This run uses the ASAP7 PDK with modified .lib files. The gates' delay, capacitance and power values were changed, so the results differ from those of the original ASAP7. The other PDK files (.lef, .gds, wire RC) are unchanged.

**src/rtl/pipeline_register.sv**
```systemverilog
// pipeline_register: a chain of P_STAGES valid/ready data registers.
// Each stage accepts a word when it is empty or its downstream neighbour is
// moving, so bubbles collapse. Supports a synchronous flush and an occupancy
// count.
// Optional feature: define PIPELINE_REGISTER_SKID_EN to add a one-entry skid
// buffer at the input. This makes O_READY come from a flop instead of the
// combinational ready chain.
module pipeline_register #(
  parameter int P_WIDTH  = 16,
  parameter int P_STAGES = 2
) (
  input  logic                          I_CLK,
  input  logic                          I_RESET,
  input  logic                          I_FLUSH,
  input  logic                          I_VALID,
  output logic                          O_READY,
  input  logic [P_WIDTH-1:0]            I_DATA,
  output logic                          O_VALID,
  input  logic                          I_READY,
  output logic [P_WIDTH-1:0]            O_DATA,
  output logic [$clog2(P_STAGES+2)-1:0] O_COUNT
);

  localparam int CW = $clog2(P_STAGES+2);

  logic [P_STAGES-1:0] vld_q;
  logic [P_STAGES-1:0] vld_d;
  logic [P_WIDTH-1:0]  data_q [P_STAGES];

  // rdy[k]: stage k can take a word this cycle (the end of the chain is I_READY)
  logic [P_STAGES-1:0] rdy;

  // What each stage would load: stage 0 from the input side, others from k-1
  logic [P_STAGES-1:0] stg_src_vld;
  logic [P_WIDTH-1:0]  stg_src_data [P_STAGES];

  // Input-side word presented to stage 0 (skid contents or I_DATA)
  logic               src_vld;
  logic [P_WIDTH-1:0] src_data;

  logic          xfer_in;
  logic          xfer_out;
  logic [CW-1:0] count_q;
  logic [CW-1:0] count_d;

  // Ready ripples back from the output: a stage is ready if empty or if the next one is ready
  always_comb begin : ready_chain
    logic r;
    r   = I_READY;
    rdy = '0;
    for (int k = P_STAGES - 1; k >= 0; k--) begin
      r      = ~vld_q[k] | r;
      rdy[k] = r;
    end
  end

`ifdef PIPELINE_REGISTER_SKID_EN
  logic               skid_vld_q;
  logic               skid_vld_d;
  logic [P_WIDTH-1:0] skid_data_q;
  logic [P_WIDTH-1:0] skid_data_d;

  // Ready depends only on skid occupancy, so no combinational path from I_READY
  assign O_READY  = ~skid_vld_q & ~I_RESET;
  assign xfer_in  = I_VALID & O_READY;
  // A held skid word has priority; otherwise the input bypasses straight into stage 0
  assign src_vld  = skid_vld_q | xfer_in;
  assign src_data = skid_vld_q ? skid_data_q : I_DATA;

  // Park an accepted word when stage 0 is blocked; release it when stage 0 frees up
  always_comb begin
    skid_vld_d  = skid_vld_q;
    skid_data_d = skid_data_q;
    if (I_FLUSH) begin
      skid_vld_d = 1'b0;
    end else if (skid_vld_q) begin
      if (rdy[0]) skid_vld_d = 1'b0;
    end else if (xfer_in && !rdy[0]) begin
      skid_vld_d  = 1'b1;
      skid_data_d = I_DATA;
    end
  end

  // Skid buffer state
  always_ff @(posedge I_CLK or posedge I_RESET) begin
    if (I_RESET) begin
      skid_vld_q  <= 1'b0;
      skid_data_q <= '0;
    end else begin
      skid_vld_q  <= skid_vld_d;
      skid_data_q <= skid_data_d;
    end
  end
`else
  // Without a skid the input sees the full combinational ready chain
  assign O_READY  = rdy[0] & ~I_RESET;
  assign xfer_in  = I_VALID & O_READY;
  assign src_vld  = xfer_in;
  assign src_data = I_DATA;
`endif

  // Per-stage source selection and next valid bit
  for (genvar gi = 0; gi < P_STAGES; gi++) begin : g_stage
    if (gi == 0) begin : g_head
      assign stg_src_vld[gi]  = src_vld;
      assign stg_src_data[gi] = src_data;
    end else begin : g_body
      assign stg_src_vld[gi]  = vld_q[gi-1];
      assign stg_src_data[gi] = data_q[gi-1];
    end
    // A ready stage takes whatever its source offers; a full ready stage has
    // already handed its word on, so overwriting the bit is safe
    assign vld_d[gi] = I_FLUSH ? 1'b0 : (rdy[gi] ? stg_src_vld[gi] : vld_q[gi]);
  end

  // Stage valid bits
  always_ff @(posedge I_CLK or posedge I_RESET) begin
    if (I_RESET) begin
      vld_q <= '0;
    end else begin
      vld_q <= vld_d;
    end
  end

  // Stage data: loaded only on a real move, empty stages keep stale data
  always_ff @(posedge I_CLK or posedge I_RESET) begin
    if (I_RESET) begin
      for (int k = 0; k < P_STAGES; k++) data_q[k] <= '0;
    end else begin
      for (int k = 0; k < P_STAGES; k++) begin
        if (rdy[k] && stg_src_vld[k]) data_q[k] <= stg_src_data[k];
      end
    end
  end

  assign xfer_out = vld_q[P_STAGES-1] & I_READY;

  // Occupancy follows accepted minus emitted words; flush empties everything
  always_comb begin
    count_d = count_q;
    if (I_FLUSH) begin
      count_d = '0;
    end else if (xfer_in && !xfer_out) begin
      count_d = count_q + CW'(1);
    end else if (xfer_out && !xfer_in) begin
      count_d = count_q - CW'(1);
    end
  end

  // Occupancy counter
  always_ff @(posedge I_CLK or posedge I_RESET) begin
    if (I_RESET) begin
      count_q <= '0;
    end else begin
      count_q <= count_d;
    end
  end

  assign O_VALID = vld_q[P_STAGES-1];
  assign O_DATA  = data_q[P_STAGES-1];
  assign O_COUNT = count_q;

endmodule

```
**config.mk**
```make
export PLATFORM = asap7
export DESIGN_NAME = pipeline_register
export DESIGN_NICKNAME = d
export VERILOG_FILES = /design/src/rtl/pipeline_register.sv
export SDC_FILE = /design/constraint.sdc
export NUM_CORES = 1
export LEC_CHECK = 0
export ABC_AREA = 1
export BUFFER_PORTS_ARGS = -buffer_cell BUFx2_ASAP7_75t_R
export CAP_MARGIN = 10
export CORE_UTILIZATION = 50
export CORNER = TC
export CTS_CLUSTER_SIZE = 28
export DETAILED_ROUTE_END_ITERATION = 6
export PLACE_DENSITY = 0.73
export SETUP_SLACK_MARGIN = 10.0
export SLEW_MARGIN = 20
export SYNTH_ARGS = -nofsm -noshare
export SYNTH_HDL_FRONTEND = slang
export SYNTH_SLANG_ARGS = --single-unit
export TC_NLDM_LIB_FILES = /design/modified/asap7sc7p5t_AO_RVT_TT_nldm_211120.lib /design/modified/asap7sc7p5t_INVBUF_RVT_TT_nldm_220122.lib /design/modified/asap7sc7p5t_OA_RVT_TT_nldm_211120.lib /design/modified/asap7sc7p5t_SIMPLE_RVT_TT_nldm_211120.lib /design/modified/asap7sc7p5t_SEQ_RVT_TT_nldm_220123.lib
```
**constraint.sdc**
```tcl
# times in ps, capacitances in fF
create_clock -name I_CLK -period 130 [get_ports I_CLK]
set_clock_uncertainty 5 [all_clocks]
set_input_delay 13 -clock I_CLK [delete_from_list [all_inputs] [get_ports I_CLK]]
set_output_delay 13 -clock I_CLK [all_outputs]
set_load 1 [all_outputs]
```
**asap7_excerpts/config.mk**
```make
# From asap7/config.mk (excerpt)
# A value set with ?= is a default, which the design's own settings replace.
export DONT_USE_CELLS          = *x1p*_ASAP7* *xp*_ASAP7*
export DONT_USE_CELLS          += SDF* ICG*
export MIN_ROUTING_LAYER       ?= M2
export MIN_CLK_ROUTING_LAYER   ?= M4
export MAX_ROUTING_LAYER       ?= M7
```
**asap7_excerpts/tech.lef**
```lef
# From asap7/lef/asap7_tech_1x_201209.lef (excerpt)
LAYER M2
  TYPE ROUTING ;
  DIRECTION HORIZONTAL ;
  WIDTH 0.018 ;
  PITCH 0.045 0.036 ;
END M2
LAYER M3
  TYPE ROUTING ;
  DIRECTION VERTICAL ;
  PITCH 0.036 ;
  WIDTH 0.018 ;
END M3
LAYER M4
  TYPE ROUTING ;
  DIRECTION HORIZONTAL ;
  PITCH 0.048 ;
  WIDTH 0.024 ;
END M4
LAYER M5
  TYPE ROUTING ;
  DIRECTION VERTICAL ;
  PITCH 0.048 ;
  WIDTH 0.024 ;
END M5
LAYER M6
  TYPE ROUTING ;
  DIRECTION HORIZONTAL ;
  PITCH 0.064 ;
  WIDTH 0.032 ;
END M6
LAYER M7
  TYPE ROUTING ;
  DIRECTION VERTICAL ;
  PITCH 0.064 ;
  WIDTH 0.032 ;
  TYPE ROUTING ;
  DIRECTION VERTICAL ;
END M7
# From asap7/lef/asap7sc7p5t_28_R_1x_220121a.lef (excerpt)
SITE asap7sc7p5t
  CLASS CORE ;
  SIZE 0.054 BY 0.270 ;
END asap7sc7p5t
```
**asap7_excerpts/setRC.tcl**
```tcl
# From asap7/setRC.tcl (excerpt)
# Resistance in kohm and capacitance in fF, per um of wire. Final timing uses extracted values instead.
set_layer_rc -layer M2 -resistance 4.62311E-02 -capacitance 1.84542E-01
set_layer_rc -layer M3 -resistance 3.63251E-02 -capacitance 1.53955E-01
set_layer_rc -layer M4 -resistance 2.03083E-02 -capacitance 1.89434E-01
set_layer_rc -layer M5 -resistance 1.93005E-02 -capacitance 1.71593E-01
set_layer_rc -layer M6 -resistance 1.18619E-02 -capacitance 1.76146E-01
set_layer_rc -layer M7 -resistance 1.25311E-02 -capacitance 1.47030E-01
set_wire_rc -signal -resistance 3.23151E-02 -capacitance 1.73323E-01
set_wire_rc -clock -resistance 5.13971E-02 -capacitance 1.44549E-01
```
**asap7_excerpts/modified/cells.lib**
```liberty
/* Modified .lib (not the original ASAP7 values) */
/* An excerpt, not the whole library; the values are the modified ones that the flow read. It holds,
   for a selection of cell families, the type with the most instances after synthesis of run 1. Some
   cells of the worst setup path after layout of run 1 are included. Delay tables are given for some
   arcs of that path, cut to the rows and columns near its slews and loads. Of an arc's conditions,
   only those that set its delay on the path are kept. Further tables are examples, with their first
   few index points only. All files have the units and conditions of the first. Everything else is
   left out. */
/* /design/modified/asap7sc7p5t_AO_RVT_TT_nldm_211120.lib (modified) */
library (asap7sc7p5t_AO_RVT_TT_nldm_211120) {
  delay_model : table_lookup;
  capacitive_load_unit (1,ff);
  leakage_power_unit : "1pW";
  time_unit : "1ps";
  voltage_unit : "1V";
  nom_voltage : 0.7;
  lu_table_template (delay_template_7x7_x1) {
    variable_1 : input_net_transition;
    variable_2 : total_output_net_capacitance;
  }
  power_lut_template (power_template_7x7_x1) {
    variable_1 : input_transition_time;
    variable_2 : total_output_net_capacitance;
  }
  cell (AO21x1_ASAP7_75t_R) {
    area : 0.08748;
    leakage_power () {
      value : 76.4398;
    }
    pin (Y) {
      direction : output;
      function : "(A1 * A2) + (B)";
      max_capacitance : 46.08;
      timing () {
        related_pin : "B";
        timing_sense : positive_unate;
        timing_type : combinational;
        when : "(!A1 * A2)";
        cell_rise (delay_template_7x7_x1) {
          index_1 ("5, 10");
          index_2 ("0.72, 1.44");
          values ( \
            "12.1012, 14.8158", \
            "13.6528, 16.3727" \
          );
        }
      }
      internal_power () {
        related_pin : "B";
        when : "(!A1 * !A2)";
        rise_power (power_template_7x7_x1) {
          index_1 ("5, 10, 20");
          index_2 ("0.72, 1.44, 2.88");
          values ( \
            "0.0990506, 0.103023, 0.106276", \
            "0.0949738, 0.0987223, 0.102094", \
            "0.0909793, 0.0941385, 0.098394" \
          );
        }
      }
    }
    pin (A1) {
      direction : input;
      capacitance : 0.372537;
    }
    pin (A2) {
      direction : input;
      capacitance : 0.381913;
    }
    pin (B) {
      direction : input;
      capacitance : 0.382394;
    }
  }
}
/* /design/modified/asap7sc7p5t_INVBUF_RVT_TT_nldm_220122.lib (modified) */
library (asap7sc7p5t_INVBUF_RVT_TT_nldm_211120) {
  lu_table_template (delay_template_7x7_x1) {
    variable_1 : input_net_transition;
    variable_2 : total_output_net_capacitance;
  }
  power_lut_template (power_template_7x7_x1) {
    variable_1 : input_transition_time;
    variable_2 : total_output_net_capacitance;
  }
  cell (BUFx2_ASAP7_75t_R) {
    area : 0.0729;
    leakage_power () {
      value : 129.605;
    }
    pin (Y) {
      direction : output;
      function : "A";
      max_capacitance : 92.16;
      timing () {
        related_pin : "A";
        timing_sense : positive_unate;
        timing_type : combinational;
        cell_rise (delay_template_7x7_x1) {
          index_1 ("5, 10, 20");
          index_2 ("1.44, 2.88");
          values ( \
            "11.6546, 13.9364", \
            "12.878, 15.1118", \
            "15.1012, 17.3502" \
          );
        }
      }
      internal_power () {
        related_pin : "A";
        rise_power (power_template_7x7_x1) {
          index_1 ("5, 10, 20");
          index_2 ("1.44, 2.88, 5.76");
          values ( \
            "0.2016, 0.211241, 0.219946", \
            "0.197372, 0.206212, 0.216071", \
            "0.188571, 0.194214, 0.200544" \
          );
        }
      }
    }
    pin (A) {
      direction : input;
      capacitance : 0.443452;
    }
  }
  cell (INVx1_ASAP7_75t_R) {
    area : 0.04374;
    leakage_power () {
      value : 55.7631;
    }
    pin (Y) {
      direction : output;
      function : "!A";
      max_capacitance : 46.08;
    }
    pin (A) {
      direction : input;
      capacitance : 0.464946;
    }
  }
  cell (INVx4_ASAP7_75t_R) {
    area : 0.08748;
    pin (Y) {
      direction : output;
      function : "!A";
      max_capacitance : 184.32;
      timing () {
        related_pin : "A";
        timing_sense : negative_unate;
        timing_type : combinational;
        cell_fall (delay_template_7x7_x1) {
          index_1 ("10, 20, 40");
          index_2 ("5.76, 11.52, 23.04");
          values ( \
            "8.43818, 12.4471, 20.4407", \
            "11.1019, 15.5156, 23.5565", \
            "14.7942, 20.7326, 29.7416" \
          );
        }
      }
    }
    pin (A) {
      direction : input;
      capacitance : 1.75234;
    }
  }
}
/* /design/modified/asap7sc7p5t_OA_RVT_TT_nldm_211120.lib (modified) */
library (asap7sc7p5t_OA_RVT_TT_nldm_211120) {
  lu_table_template (delay_template_7x7_x1) {
    variable_1 : input_net_transition;
    variable_2 : total_output_net_capacitance;
  }
  cell (OA21x2_ASAP7_75t_R) {
    area : 0.10206;
    leakage_power () {
      value : 151.149;
    }
    pin (Y) {
      direction : output;
      function : "(A1 * B) + (A2 * B)";
      max_capacitance : 92.16;
      timing () {
        related_pin : "A1";
        timing_sense : positive_unate;
        timing_type : combinational;
        cell_rise (delay_template_7x7_x1) {
          index_1 ("5, 10, 20");
          index_2 ("1.44, 2.88, 5.76");
          values ( \
            "17.6693, 20.7587, 26.1207", \
            "18.9433, 22.0306, 27.386", \
            "21.7164, 24.7567, 30.1216" \
          );
        }
      }
    }
    pin (A1) {
      direction : input;
      capacitance : 0.42156;
    }
    pin (A2) {
      direction : input;
      capacitance : 0.444517;
    }
    pin (B) {
      direction : input;
      capacitance : 0.435217;
    }
  }
}
/* /design/modified/asap7sc7p5t_SIMPLE_RVT_TT_nldm_211120.lib (modified) */
library (asap7sc7p5t_SIMPLE_RVT_TT_nldm_211120) {
  lu_table_template (delay_template_7x7_x1) {
    variable_1 : input_net_transition;
    variable_2 : total_output_net_capacitance;
  }
  cell (AND2x2_ASAP7_75t_R) {
    area : 0.08748;
    leakage_power () {
      value : 83.8802;
    }
    pin (Y) {
      direction : output;
      function : "(A * B)";
      max_capacitance : 92.16;
      timing () {
        related_pin : "A";
        timing_sense : positive_unate;
        timing_type : combinational;
        cell_rise (delay_template_7x7_x1) {
          index_1 ("5, 10, 20");
          index_2 ("1.44, 2.88");
          values ( \
            "10.3994, 12.3171", \
            "11.0477, 12.9596", \
            "12.2832, 14.1918" \
          );
        }
      }
    }
    pin (A) {
      direction : input;
      capacitance : 0.362494;
    }
    pin (B) {
      direction : input;
      capacitance : 0.394741;
    }
  }
  cell (NAND2x1_ASAP7_75t_R) {
    area : 0.08748;
    leakage_power () {
      value : 86.6737;
    }
    pin (Y) {
      direction : output;
      function : "(!A) + (!B)";
      max_capacitance : 46.08;
    }
    pin (A) {
      direction : input;
      capacitance : 0.901067;
    }
    pin (B) {
      direction : input;
      capacitance : 0.901201;
    }
  }
  cell (NAND2x2_ASAP7_75t_R) {
    area : 0.1458;
    pin (Y) {
      direction : output;
      function : "(!A) + (!B)";
      max_capacitance : 92.16;
      timing () {
        related_pin : "A";
        timing_sense : negative_unate;
        timing_type : combinational;
        cell_fall (delay_template_7x7_x1) {
          index_1 ("5, 10, 20");
          index_2 ("1.44, 2.88, 5.76");
          values ( \
            "4.24209, 5.44771, 7.82268", \
            "4.99265, 6.21123, 8.59531", \
            "5.99868, 7.42955, 9.99062" \
          );
        }
      }
    }
    pin (A) {
      direction : input;
      capacitance : 1.74907;
    }
    pin (B) {
      direction : input;
      capacitance : 1.85596;
    }
  }
  cell (NOR2x1_ASAP7_75t_R) {
    area : 0.08748;
    leakage_power () {
      value : 96.0135;
    }
    pin (Y) {
      direction : output;
      function : "(!A * !B)";
      max_capacitance : 46.08;
    }
    pin (A) {
      direction : input;
      capacitance : 0.75102;
    }
    pin (B) {
      direction : input;
      capacitance : 0.762885;
    }
  }
  cell (NOR2x2_ASAP7_75t_R) {
    area : 0.1458;
    pin (Y) {
      direction : output;
      function : "(!A * !B)";
      max_capacitance : 92.16;
      timing () {
        related_pin : "A";
        timing_sense : negative_unate;
        timing_type : combinational;
        cell_rise (delay_template_7x7_x1) {
          index_1 ("20, 40");
          index_2 ("2.88, 5.76, 11.52");
          values ( \
            "10.5976, 14.2832, 21.5335", \
            "13.0452, 17.4052, 24.9418" \
          );
        }
      }
    }
    pin (A) {
      direction : input;
      capacitance : 1.44809;
    }
    pin (B) {
      direction : input;
      capacitance : 1.53812;
    }
  }
  cell (TIEHIx1_ASAP7_75t_R) {
    area : 0.04374;
    leakage_power () {
      value : 0.920675;
    }
    pin (H) {
      direction : output;
      function : "1";
    }
  }
  cell (XOR2x2_ASAP7_75t_R) {
    area : 0.16038;
    leakage_power () {
      value : 272.796;
    }
    pin (Y) {
      direction : output;
      function : "(A * !B) + (!A * B)";
      max_capacitance : 92.16;
      timing () {
        related_pin : "A";
        timing_sense : positive_unate;
        timing_type : combinational;
        when : "!B";
        cell_rise (delay_template_7x7_x1) {
          index_1 ("5, 10, 20");
          index_2 ("1.44, 2.88, 5.76");
          values ( \
            "12.3186, 14.4077, 17.9882", \
            "12.9637, 15.0514, 18.6319", \
            "14.1598, 16.2378, 19.8058" \
          );
        }
      }
    }
    pin (A) {
      direction : input;
      capacitance : 0.837962;
    }
    pin (B) {
      direction : input;
      capacitance : 0.884548;
    }
  }
}
/* /design/modified/asap7sc7p5t_SEQ_RVT_TT_nldm_220123.lib (modified) */
library (asap7sc7p5t_SEQ_RVT_TT_nldm_220123) {
  lu_table_template (delay_template_7x7) {
    variable_1 : input_net_transition;
    variable_2 : total_output_net_capacitance;
  }
  power_lut_template (passive_power_template_7x1) {
    variable_1 : input_transition_time;
  }
  cell (DFFASRHQNx1_ASAP7_75t_R) {
    area : 0.37908;
    leakage_power () {
      value : 288.555;
    }
    pin (QN) {
      direction : output;
      function : "IQN";
      max_capacitance : 46.08;
      timing () {
        related_pin : "CLK";
        timing_sense : non_unate;
        timing_type : rising_edge;
        cell_fall (delay_template_7x7) {
          index_1 ("5, 10, 20");
          index_2 ("0.72, 1.44, 2.88");
          values ( \
            "29.2971, 32.5545, 37.641", \
            "30.2556, 33.5204, 38.6094", \
            "32.1357, 35.4015, 40.4915" \
          );
        }
      }
    }
    pin (CLK) {
      direction : input;
      capacitance : 0.361061;
      internal_power () {
        when : "(!D * !RESETN * !SETN * !QN)";
        rise_power (passive_power_template_7x1) {
          index_1 ("5, 10, 20");
          values ( \
            "0.267014, 0.264108, 0.259228" \
          );
        }
      }
    }
    pin (D) {
      direction : input;
      capacitance : 0.43811;
    }
    pin (RESETN) {
      direction : input;
      capacitance : 0.577036;
    }
    pin (SETN) {
      direction : input;
      capacitance : 0.841971;
    }
    ff (IQN,IQNN) {
      clear : "!SETN";
      clocked_on : "CLK";
      next_state : "!D";
      preset : "!RESETN";
    }
  }
}
```
The following results are with the modified .lib, not the original.
# == The excerpt's cells in the synthesized netlist of run 1 ==
# synth_cells_by_type
lib_cell,count,total_area_um2
BUFx2,47,3.426
DFFASRHQNx1,36,13.647
INVx1,25,1.094
AO21x1,20,1.750
NAND2x1,18,1.575
NOR2x1,18,1.575
OA21x2,13,1.327
AND2x2,5,0.437
XOR2x2,1,0.160
NAND2x2,1,0.146
NOR2x2,1,0.146
TIEHIx1,1,0.044
types not in the excerpt (9),20,2.668
all cells,206,27.994

# == Slew, load and delay along the final worst setup path of run 1 ==
# Loads are pin plus wire capacitance. Wire resistance can move a delay away from a plain table lookup.
# layout_launch
kind,register to register
launch_clk_at_ps,31.0
# layout_path_arcs
lib_cell,arc,edge_in_out,input_wire_delay_ps,in_slew_ps,fanout,output_load_fF,arc_delay_ps,out_arrival_ps
DFFASRHQNx1,CLK->QN,rise->fall,0.0,17.9,2,2.50,38.6,69.5
NOR2x2,A->Y,fall->rise,0.4,20.4,4,3.88,11.8,81.8
NAND2x2,A->Y,rise->fall,0.3,14.6,2,3.14,6.9,89.0
NAND3x2,A->Y,fall->rise,0.3,8.1,8,11.41,17.5,106.7
INVx4,A->Y,rise->fall,1.6,37.6,7,6.12,14.5,122.9
NOR2x1,B->Y,fall->rise,0.5,16.9,1,0.46,6.6,130.0
AO21x1,B->Y,rise->rise,0.0,7.3,1,0.64,12.5,142.5
# layout_capture
arrival_ps,142.6
t_required_ps,145.7
slack_ps,3.1

The following results are with the modified .lib, not the original.
==> results.json, run 1 <==
{
  "final_cell_mix": "BUFx2 (63), DFFASRHQNx1 (36), TIEHIx1 (36)",
  "std_cell_rows": 27,
  "grt_pass1_vias": 1580,
  "synth_seq_cells": 36,
  "num_vias": 1650,
  "viasPerCell": 5.17,
  "syn_avg_cell_area_um2": 0.136,
  "ys_seq_area_frac": 0.488,
  "setup_violations": 0,
  "netlist_instances": 206,
  "drv_slew": 0,
  "wl_um": 442,
  "cts_buffers": 5,
  "leakagePower_nw": 21.4,
  "overflow": 0,
  "die_y_um": 9.48,
  "critical_path_class": "reg2reg",
  "synth.distinct_cells": 21,
  "p_per_area_nw_per_um2": 23800,
  "synth-warning-count": 1,
  "fin_area_um2": 33.8,
  "clk_pin_slew_ps": 18,
  "clock_latency_ps": 31,
  "hp-class": "in2reg",
  "core_um2": 54.3,
  "wl_per_cell_um": 1.39,
  "layout_commonest_cell": "BUFx2",
  "dpl.hpwl_um": 279,
  "cts_tree": "built",
  "period_minus_slack_ps": 127,
  "cts_sinks": 36,
  "grt_max_degree": 37,
  "finalCritPeriodShare": 0.976,
  "timing.final.ws_setup_ps": 3.14,
  "p_sw_mw": 0.216,
  "clock.fmax_mhz": 7880,
  "p_sw_frac": 0.268,
  "place_area_um2": 30.0,
  "required_ps": 146,
  "p_comb_frac": 0.313,
  "tightest_slew_ps": 63.3,
  "die_area_um2": 89.9,
  "synth_area_um2": 28.0,
  "io_pins": 41,
  "drv_cap": 0,
  "gp_congestion": 0.508,
  "critPathLaunchType": "register",
  "rsz0062_at_grt": "true",
  "portBuffers": 40,
  "worstReg2RegStart": "vld_q[1]",
  "drive_gt1_frac": 0.426,
  "critPathLaunch": "vld_q[1]",
  "cts-root-buf": "BUFx2",
  "antenna_left": 0,
  "drc": 0,
  "die_x_um": 9.48,
  "clockBufferDepth": 2,
  "status": "complete, no violations",
  "syn2layout_area_growth_pct": 20.8,
  "end_kind": "register",
  "cp_max_fo": 8,
  "grt_use_total": 0.0588,
  "grt_pass1_wl_um": 674,
  "relSlewSlack": 0.802,
  "p_int_mw": 0.589,
  "first_iter_violations": 23,
  "seqPwrFrac": 0.467,
  "cp_data_arrival_time_ps": 143,
  "place_ws_ps": 8.24,
  "clkPwrFrac": 0.221,
  "hold_start": "I_VALID",
  "htreeDepth": 2,
  "final_hold_viol_count": 0,
  "firstDrtPassIters": 2,
  "antenna_cells": 0,
  "start_util": 0.515,
  "ir_drop_uv": 5450,
  "fin_nets": 285
}
-- final cells by class --
type                            count  area, um2
Fill cell                         297       20.5
Tap cell                           54       1.57
Sequential cell                    36       13.6
Timing Repair Buffer               68       5.42
Inverter                           29       1.52
Clock buffer                        8      0.685
Multi-Input combinational cell     86       9.21
Tie cell                           36       1.57
Timing Repair inverter              2      0.175
-- kinds of logic (layout without fill, tap and decap cells) --
group / count (synthesis) / after routing / share of synthesized area
AOI/OAI and AO/OA: 36 / 36 / 0.122
xor gates and xnor gates: 1 / 1 / 0.00573
buffers and inverters: 83 / 107 / 0.205
DFF: 36 / 36 / 0.488
other: 1 / 36 / 0.00156
and+or+nand+nor: 49 / 49 / 0.178
-- worst max-delay path, stage by stage, from the launching register on --
cell,delay [ps]
DFFASRHQNx1,39
NOR2x2,12
NAND2x2,7
NAND3x2,17
INVx4,15
NOR2x1,7
AO21x1,13
-- Yosys cell counts, drive strengths merged --
cell type,n,area share
XOR2,1,0.0057
NOR2,19,0.061
AO21,20,0.063
NAND2,19,0.061
NAND3,6,0.039
INV,29,0.053
AND2,5,0.016
BUF,54,0.15
TIEHI,1,0.0016
OA21,13,0.047
DFFASRHQN,36,0.49
AOI21,3,0.013
-- metrics by stage --
step / hold WS (ps) / utilization / setup TNS (ps) / power, mW / instances
2_1_floorplan: 6.10 / - / -8.64 / 0.635 / 241
3_3_place_gp: 21.4 / 0.552 / 0 / 0.603 / 283
3_5_place_dp: 21.7 / 0.552 / 0 / 0.606 / 283
4_1_cts: 1.04 / 0.599 / 0 / 0.795 / 314
5_1_grt: 1.87 / 0.622 / -0.367 / 0.833 / 319
6_report: 3.87 / 0.622 / 0 / 0.805 / 319
-- path summary, 6_finish.rpt --
check                                  end  slack (ps)  cells past startpoint
worst max register to register  data_q[29]           3                      6
worst max-delay path            data_q[29]           3                      6
min in group asynchronous         vld_q[0]           6                      3
worst min-delay path            O_COUNT[1]           4                      4
max in group asynchronous        O_DATA[7]          94                      3
worst min register to register   O_DATA[6]          36                      2
-- per-layer routing --
layer / share of wire / vias up / routed length (um) / global-route usage
M1: - / 653 / - / -
M2: 0.36 / 892 / 158 / 0.120
M3: 0.50 / 83 / 220 / 0.116
M4: 0.10 / 22 / 45 / 0.0317
M5: 0.041 / 0 / 18 / 0.0221
M6: 0 / 0 / 0 / 0
M7: 0 / - / 0 / 0
-- power groups by stage --
stage | registers (mW) | logic [mW] | clock network [mW]
final | 0.376 | 0.252 | 0.178
after global routing | 0.379 | 0.267 | 0.187
after CTS | 0.373 | 0.242 | 0.180
after detailed placement | 0.380 | 0.226 | 0
after global placement | 0.379 | 0.223 | 0
after floorplan | 0.376 | 0.259 | 0
-- sequential cells by signal, indices dropped and copies added, names as in the netlist --
signal and cells:
O_COUNT 2, data_q 16, O_DATA 16, vld_q 2
-- repair_timing --
item | 4_1_cts | 5_1_grt
pin swaps | 4 | 4
endpoints found under the setup margin | 25 | 34
cloned | 1 | 3
setup buffers | 4 | 2
gates resized for setup | 2 | 17
hold buffers | 18 | 0
endpoints found under the hold margin | 19 | 0
No activity file was read; power rests on OpenSTA's default activity.
==> inputs of run 2 (changes only) <==
- ABC_AREA: 1 -> not set
- SETUP_SLACK_MARGIN: 10.0 -> 30.0
The following results are with the modified .lib, not the original.
==> run 2 against run 1 <==
Compared with the run above: setup slack worse by 19 ps; the flow now finishes with violations (negative setup slack); largest power group unchanged; sequential power up 2%; largest cell class unchanged; die area down 0.69%; via count up 5.4%; routed wire length down 3.2%.
==> results.json, run 2 <==
{
  "status": "complete, but fails checks",
  "violations": "negative setup slack",
  "clk_pin_slew_ps": 18,
  "period_minus_slack_ps": 146,
  "p_per_area_nw_per_um2": 23600,
  "syn2layout_area_growth_pct": 26.6,
  "ys_top_cells_by_count": "BUFx2 (50), OA21x2 (37), DFFASRHQNx1 (36)",
  "holdWs_ps": 2.27,
  "seqPwrFrac": 0.463,
  "antenna_left": 0,
  "dpl.hpwl_um": 289,
  "drv_cap": 0,
  "cp_max_fo": 22,
  "antenna_cells": 0,
  "grt_max_degree": 35,
  "rsz0062_at_grt": "true",
  "viasPerCell": 5.24,
  "htreeDepth": 2,
  "multi_input_area_um2": 8.88,
  "ir_drop_uv": 5000,
  "route.m4.wl_um": 38,
  "io_pins": 41,
  "synth_most_common_cell": "BUFx2",
  "firstDrtPassIters": 3,
  "ff_latch_area_um2": 13.6,
  "synth_seq_cells": 36,
  "cts-root-buf": "BUFx2",
  "cts_buffers": 5,
  "cts_tree": "built",
  "drc": 0,
  "wirelength_m2_um": 153,
  "synth.distinct_cells": 18,
  "power_mw": 0.828,
  "wl_per_cell_um": 1.29,
  "start_util": 0.514,
  "clockBufferDepth": 2,
  "yosysTopAreaCellShare": 0.492,
  "p_int_mw": 0.629,
  "synth_top_cells_by_area": "DFFASRHQNx1 (49%), OA21x2 (14%), BUFx2 (13%), NAND2x1 (10%), INVx1 (3.6%)",
  "clkPwrFrac": 0.213,
  "critPathLaunchType": "register",
  "portBuffers": 40,
  "fin_nets": 298,
  "num_vias": 1739,
  "drv_slew": 0,
  "path_cells": "NOR3x1 -> OR3x2 -> BUFx6f -> NAND2x1 -> OA21x2",
  "synth-warning-count": 1,
  "cts_sinks": 36,
  "core_um2": 53.9,
  "place_area_um2": 30.3,
  "fin_util": 0.651,
  "fin_area_um2": 35.1,
  "dr_wl_m3_um": 218,
  "required_ps": 146,
  "netlist_instances": 207,
  "p_sw_frac": 0.240,
  "hp-class": "in2async",
  "clock_latency_ps": 31,
  "ys_seq_area_frac": 0.492,
  "std_cell_rows": 27,
  "grt_pass1_wl_um": 715,
  "syn_avg_cell_area_um2": 0.134,
  "synthFlopType": "DFFASRHQNx1",
  "cp_data_arrival_time_ps": 162,
  "n_fill_cell": 293,
  "wl_um": 428,
  "p_sw_mw": 0.199,
  "gp_congestion": 0.499,
  "first_iter_violations": 38,
  "critPathSlowestCell": "DFFASRHQNx1",
  "clock.fmax_mhz": 6850,
  "overflow": 0,
  "grt_use_total": 0.0626,
  "setup_violations": 36,
  "async_reset_ff_frac": 1.00,
  "drive_gt1_frac": 0.561,
  "die_x_um": 9.45,
  "die_area_um2": 89.3,
  "final_cell_mix": "BUFx2 (47), BUFx3 (38), OA21x2 (37)",
  "grt_pass1_vias": 1726,
  "cpPeakStageDelay_ps": 37,
  "tightest_slew_ps": 57.2,
  "critical_path_class": "reg2reg",
  "finalCritPeriodShare": 1.12,
  "leakagePower_nw": 26.1,
  "layout_commonest_cell": "BUFx2",
  "p_comb_frac": 0.325,
  "synth_area_leader_cell": "DFFASRHQNx1",
  "synth_area_um2": 27.7,
  "die_y_um": 9.45,
  "final_hold_viol_count": 0,
  "timing.final.ws_setup_ps": -16.0,
  "relSlewSlack": 0.821,
  "end_kind": "register"
}
run 2: cells by family (layout without fill, tap and decap cells):
family                 count (synthesis)  in the layout  share of synthesized area
other                                  1             36                    0.00158
AND/OR/NAND/NOR                       51             51                      0.169
buffers and inverters                 81            117                      0.197
AO/OA/AOI/OAI                         38             38                      0.140
flip-flops                            36             36                      0.492
run 2: routing by layer:
layer	track usage	part of all wire	vias to the layer above
M1	-	-	699
M2	0.129	0.36	933
M3	0.125	0.51	81
M4	0.0268	0.089	26
M5	0.0261	0.042	0
M6	0	0	0
M7	0	0	-
run 2: what timing repair did:
action	in CTS	in global routing
hold buffers	18	0
gates cloned	2	0
setup buffers	11	5
hold endpoints to repair	18	0
endpoints found under the setup margin	55	56
pin swaps	5	4
gates resized for setup	51	2
run 2: final cells by class:
type,instances,share of cell area
Clock buffer,8,0.0195
Inverter,23,0.0386
Multi-Input combinational cell,89,0.253
Sequential cell,36,0.389
Tap cell,54,0.0448
Tie cell,36,0.0448
Timing Repair Buffer,86,0.211
run 2: worst max-delay path: cells and delay by family (launching register included):
family	cells	cell delay, ps
and+or+nand+nor	3	55
DFF	1	37
buffers and inverters	1	17
AOI/OAI and AO/OA	1	17
run 2: final timing paths:
path                                 start         end  slack (ps)  cells after the start
worst max-delay path              vld_q[1]  data_q[16]         -16                      5
worst min-delay path               I_RESET    vld_q[1]           2                      4
worst max register to register    vld_q[1]  data_q[16]         -16                      5
worst min register to register  data_q[27]  O_DATA[11]          34                      2
max in group asynchronous          I_RESET  O_DATA[10]          96                      3
min in group I_CLK                 I_FLUSH    vld_q[0]           3                      3
run 2: metrics by stage:
stage | setup WS (ps) | std cells | setup TNS (ps)
floorplan | -21.0 | 242 | -321
global placement | -8.71 | 288 | -142
detailed placement | -11.8 | 288 | -179
CTS | -12.3 | 327 | -258
global route | -17.6 | 332 | -404
finish | -16.0 | 332 | -300
run 2: power groups by stage:
stage	logic, mW	registers (mW)	clock network [mW]
finish	0.269	0.383	0.176
CTS	0.255	0.383	0.180
detailed placement	0.192	0.384	0
floorplan	0.229	0.381	0
global placement	0.190	0.384	0
global route	0.283	0.385	0.191
==> inputs of run 3 (changes only) <==
- CORE_ASPECT_RATIO: not set -> 0.6
The following results are with the modified .lib, not the original.
==> run 3 against run 2 <==
Compared with the run above: the run still ends with negative setup slack unresolved; via count increased by 4.0%; sequential share of layout area shrank 0.48 points; combinational power rose by 2%; critical path depth unchanged; clock power rose by 13%; maximum frequency increased by 1.2%; sequential cell count is the same; worst hold slack better by 0.77 ps; design area rose by 1.2%; power grew 3.5%; largest cell class unchanged.
==> results.json, run 3 (synthesis results as in run 2) <==
{
  "grt_pass1_vias": 1817,
  "start_util": 0.512,
  "p_per_area_nw_per_um2": 24100,
  "wirelength_m2_um": 177,
  "setup_violations": 18,
  "rsz0062_at_grt": "true",
  "status": "complete, but fails checks",
  "std_cell_rows": 21,
  "syn2layout_area_growth_pct": 28.2,
  "cts-root-buf": "BUFx2",
  "firstDrtPassIters": 4,
  "cp_data_arrival_time_ps": 161,
  "num_vias": 1809,
  "drc": 0,
  "wl_um": 460,
  "gp_congestion": 0.534,
  "cp_max_fo": 6,
  "drive_gt1_frac": 0.570,
  "cts_buffers": 5,
  "drv_cap": 0,
  "grt_use_total": 0.0657,
  "clockBufferDepth": 2,
  "clock.fmax_mhz": 6930,
  "final_cell_mix": "BUFx2 (45), BUFx3 (41), OA21x2 (37)",
  "fin_util": 0.656,
  "place_area_um2": 30.1,
  "first_iter_violations": 14,
  "route.m4.wl_um": 34,
  "layout_commonest_cell": "BUFx2",
  "clk_pin_slew_ps": 20,
  "relSlewSlack": 0.862,
  "holdWs_ps": 3.04,
  "io_pins": 41,
  "die_area_um2": 90.3,
  "overflow": 0,
  "critPathLaunchType": "register",
  "dr_wl_m3_um": 221,
  "leakagePower_nw": 27.7,
  "timing.final.ws_setup_ps": -14.3,
  "clock_latency_ps": 32,
  "wl_per_cell_um": 1.41,
  "cts_sinks": 36,
  "dpl.hpwl_um": 299,
  "core_um2": 54.2,
  "grt_max_degree": 25,
  "grt_pass1_wl_um": 754,
  "die_y_um": 7.77,
  "drv_slew": 0,
  "hp-class": "in2reg",
  "portBuffers": 40,
  "required_ps": 147,
  "die_x_um": 11.6,
  "antenna_cells": 0,
  "antenna_left": 0,
  "tightest_slew_ps": 44.3,
  "end_kind": "register",
  "htreeDepth": 2,
  "ir_drop_uv": 9490,
  "cts_tree": "built",
  "viasPerCell": 5.55,
  "fin_area_um2": 35.6,
  "finalCritPeriodShare": 1.11,
  "final_hold_viol_count": 0,
  "critical_path_class": "reg2reg",
  "period_minus_slack_ps": 144,
  "fin_nets": 304,
  "violations": "negative setup slack"
}
## run 3: cell type report
cell class	count	area, um2
fillers	334	18.6
flip-flops and latches	36	13.6
multi-input cells	89	8.78
repair buffers	92	8.22
tie cells	36	1.57
inverters	23	1.33
well taps	42	1.22
clock buffers	7	0.714
clock inverters	1	0.0729
## run 3: worst max-delay path: stages (launching register included)
cell and delay, ps:
DFFASRHQNx1 39, NOR3x1 10, OR3x2 39, BUFx6f 16
NAND2x1 7, OA21x2 17
## run 3: path summary, 6_finish.rpt
check	slack (ps)	endpoint	depth (start not counted)	startpoint
max in group asynchronous	93	O_DATA[10]	4	I_RESET
setup reg to reg	-14	data_q[18]	5	vld_q[1]
setup / recovery	-14	data_q[18]	5	vld_q[1]
hold / removal	3	O_COUNT[0]	3	I_FLUSH
hold reg to reg	34	O_DATA[5]	2	data_q[21]
min in group asynchronous	6	O_DATA[12]	4	I_RESET
## run 3: where the power goes
| part | switching (mW) | internal, mW |
|---|---|---|
| Clock | 0.0895 | 0.109 |
| Combinational | 0.0871 | 0.188 |
| Sequential | 0.0297 | 0.353 |
| Total | 0.206 | 0.651 |
## run 3: repair_timing
action / 4_1_cts / 5_1_grt
hold endpoints to repair: 32 / 0
pin swaps: 5 / 3
setup endpoints to repair: 55 / 55
gates cloned: 5 / 1
resized for setup: 52 / 6
setup buffers: 14 / 4
hold buffers: 17 / 0
## run 3: routing by layer
| metal | track usage | part of all wire |
|---|---|---|
| M7 | 0 | 0 |
| M5 | 0.0247 | 0.057 |
| M4 | 0.0274 | 0.074 |
| M2 | 0.135 | 0.38 |
| M6 | 0 | 0 |
| M3 | 0.136 | 0.48 |
## run 3: metrics by stage
step	TNS [ps]	total power [mW]	setup WS, ps	std cells
after global routing	-302	0.886	-19.2	326
final	-234	0.857	-14.3	326
after floorplan	-321	0.610	-21.0	242
after global placement	-141	0.576	-11.0	277
after detailed placement	-182	0.578	-13.8	277
after CTS	-207	0.849	-13.4	321
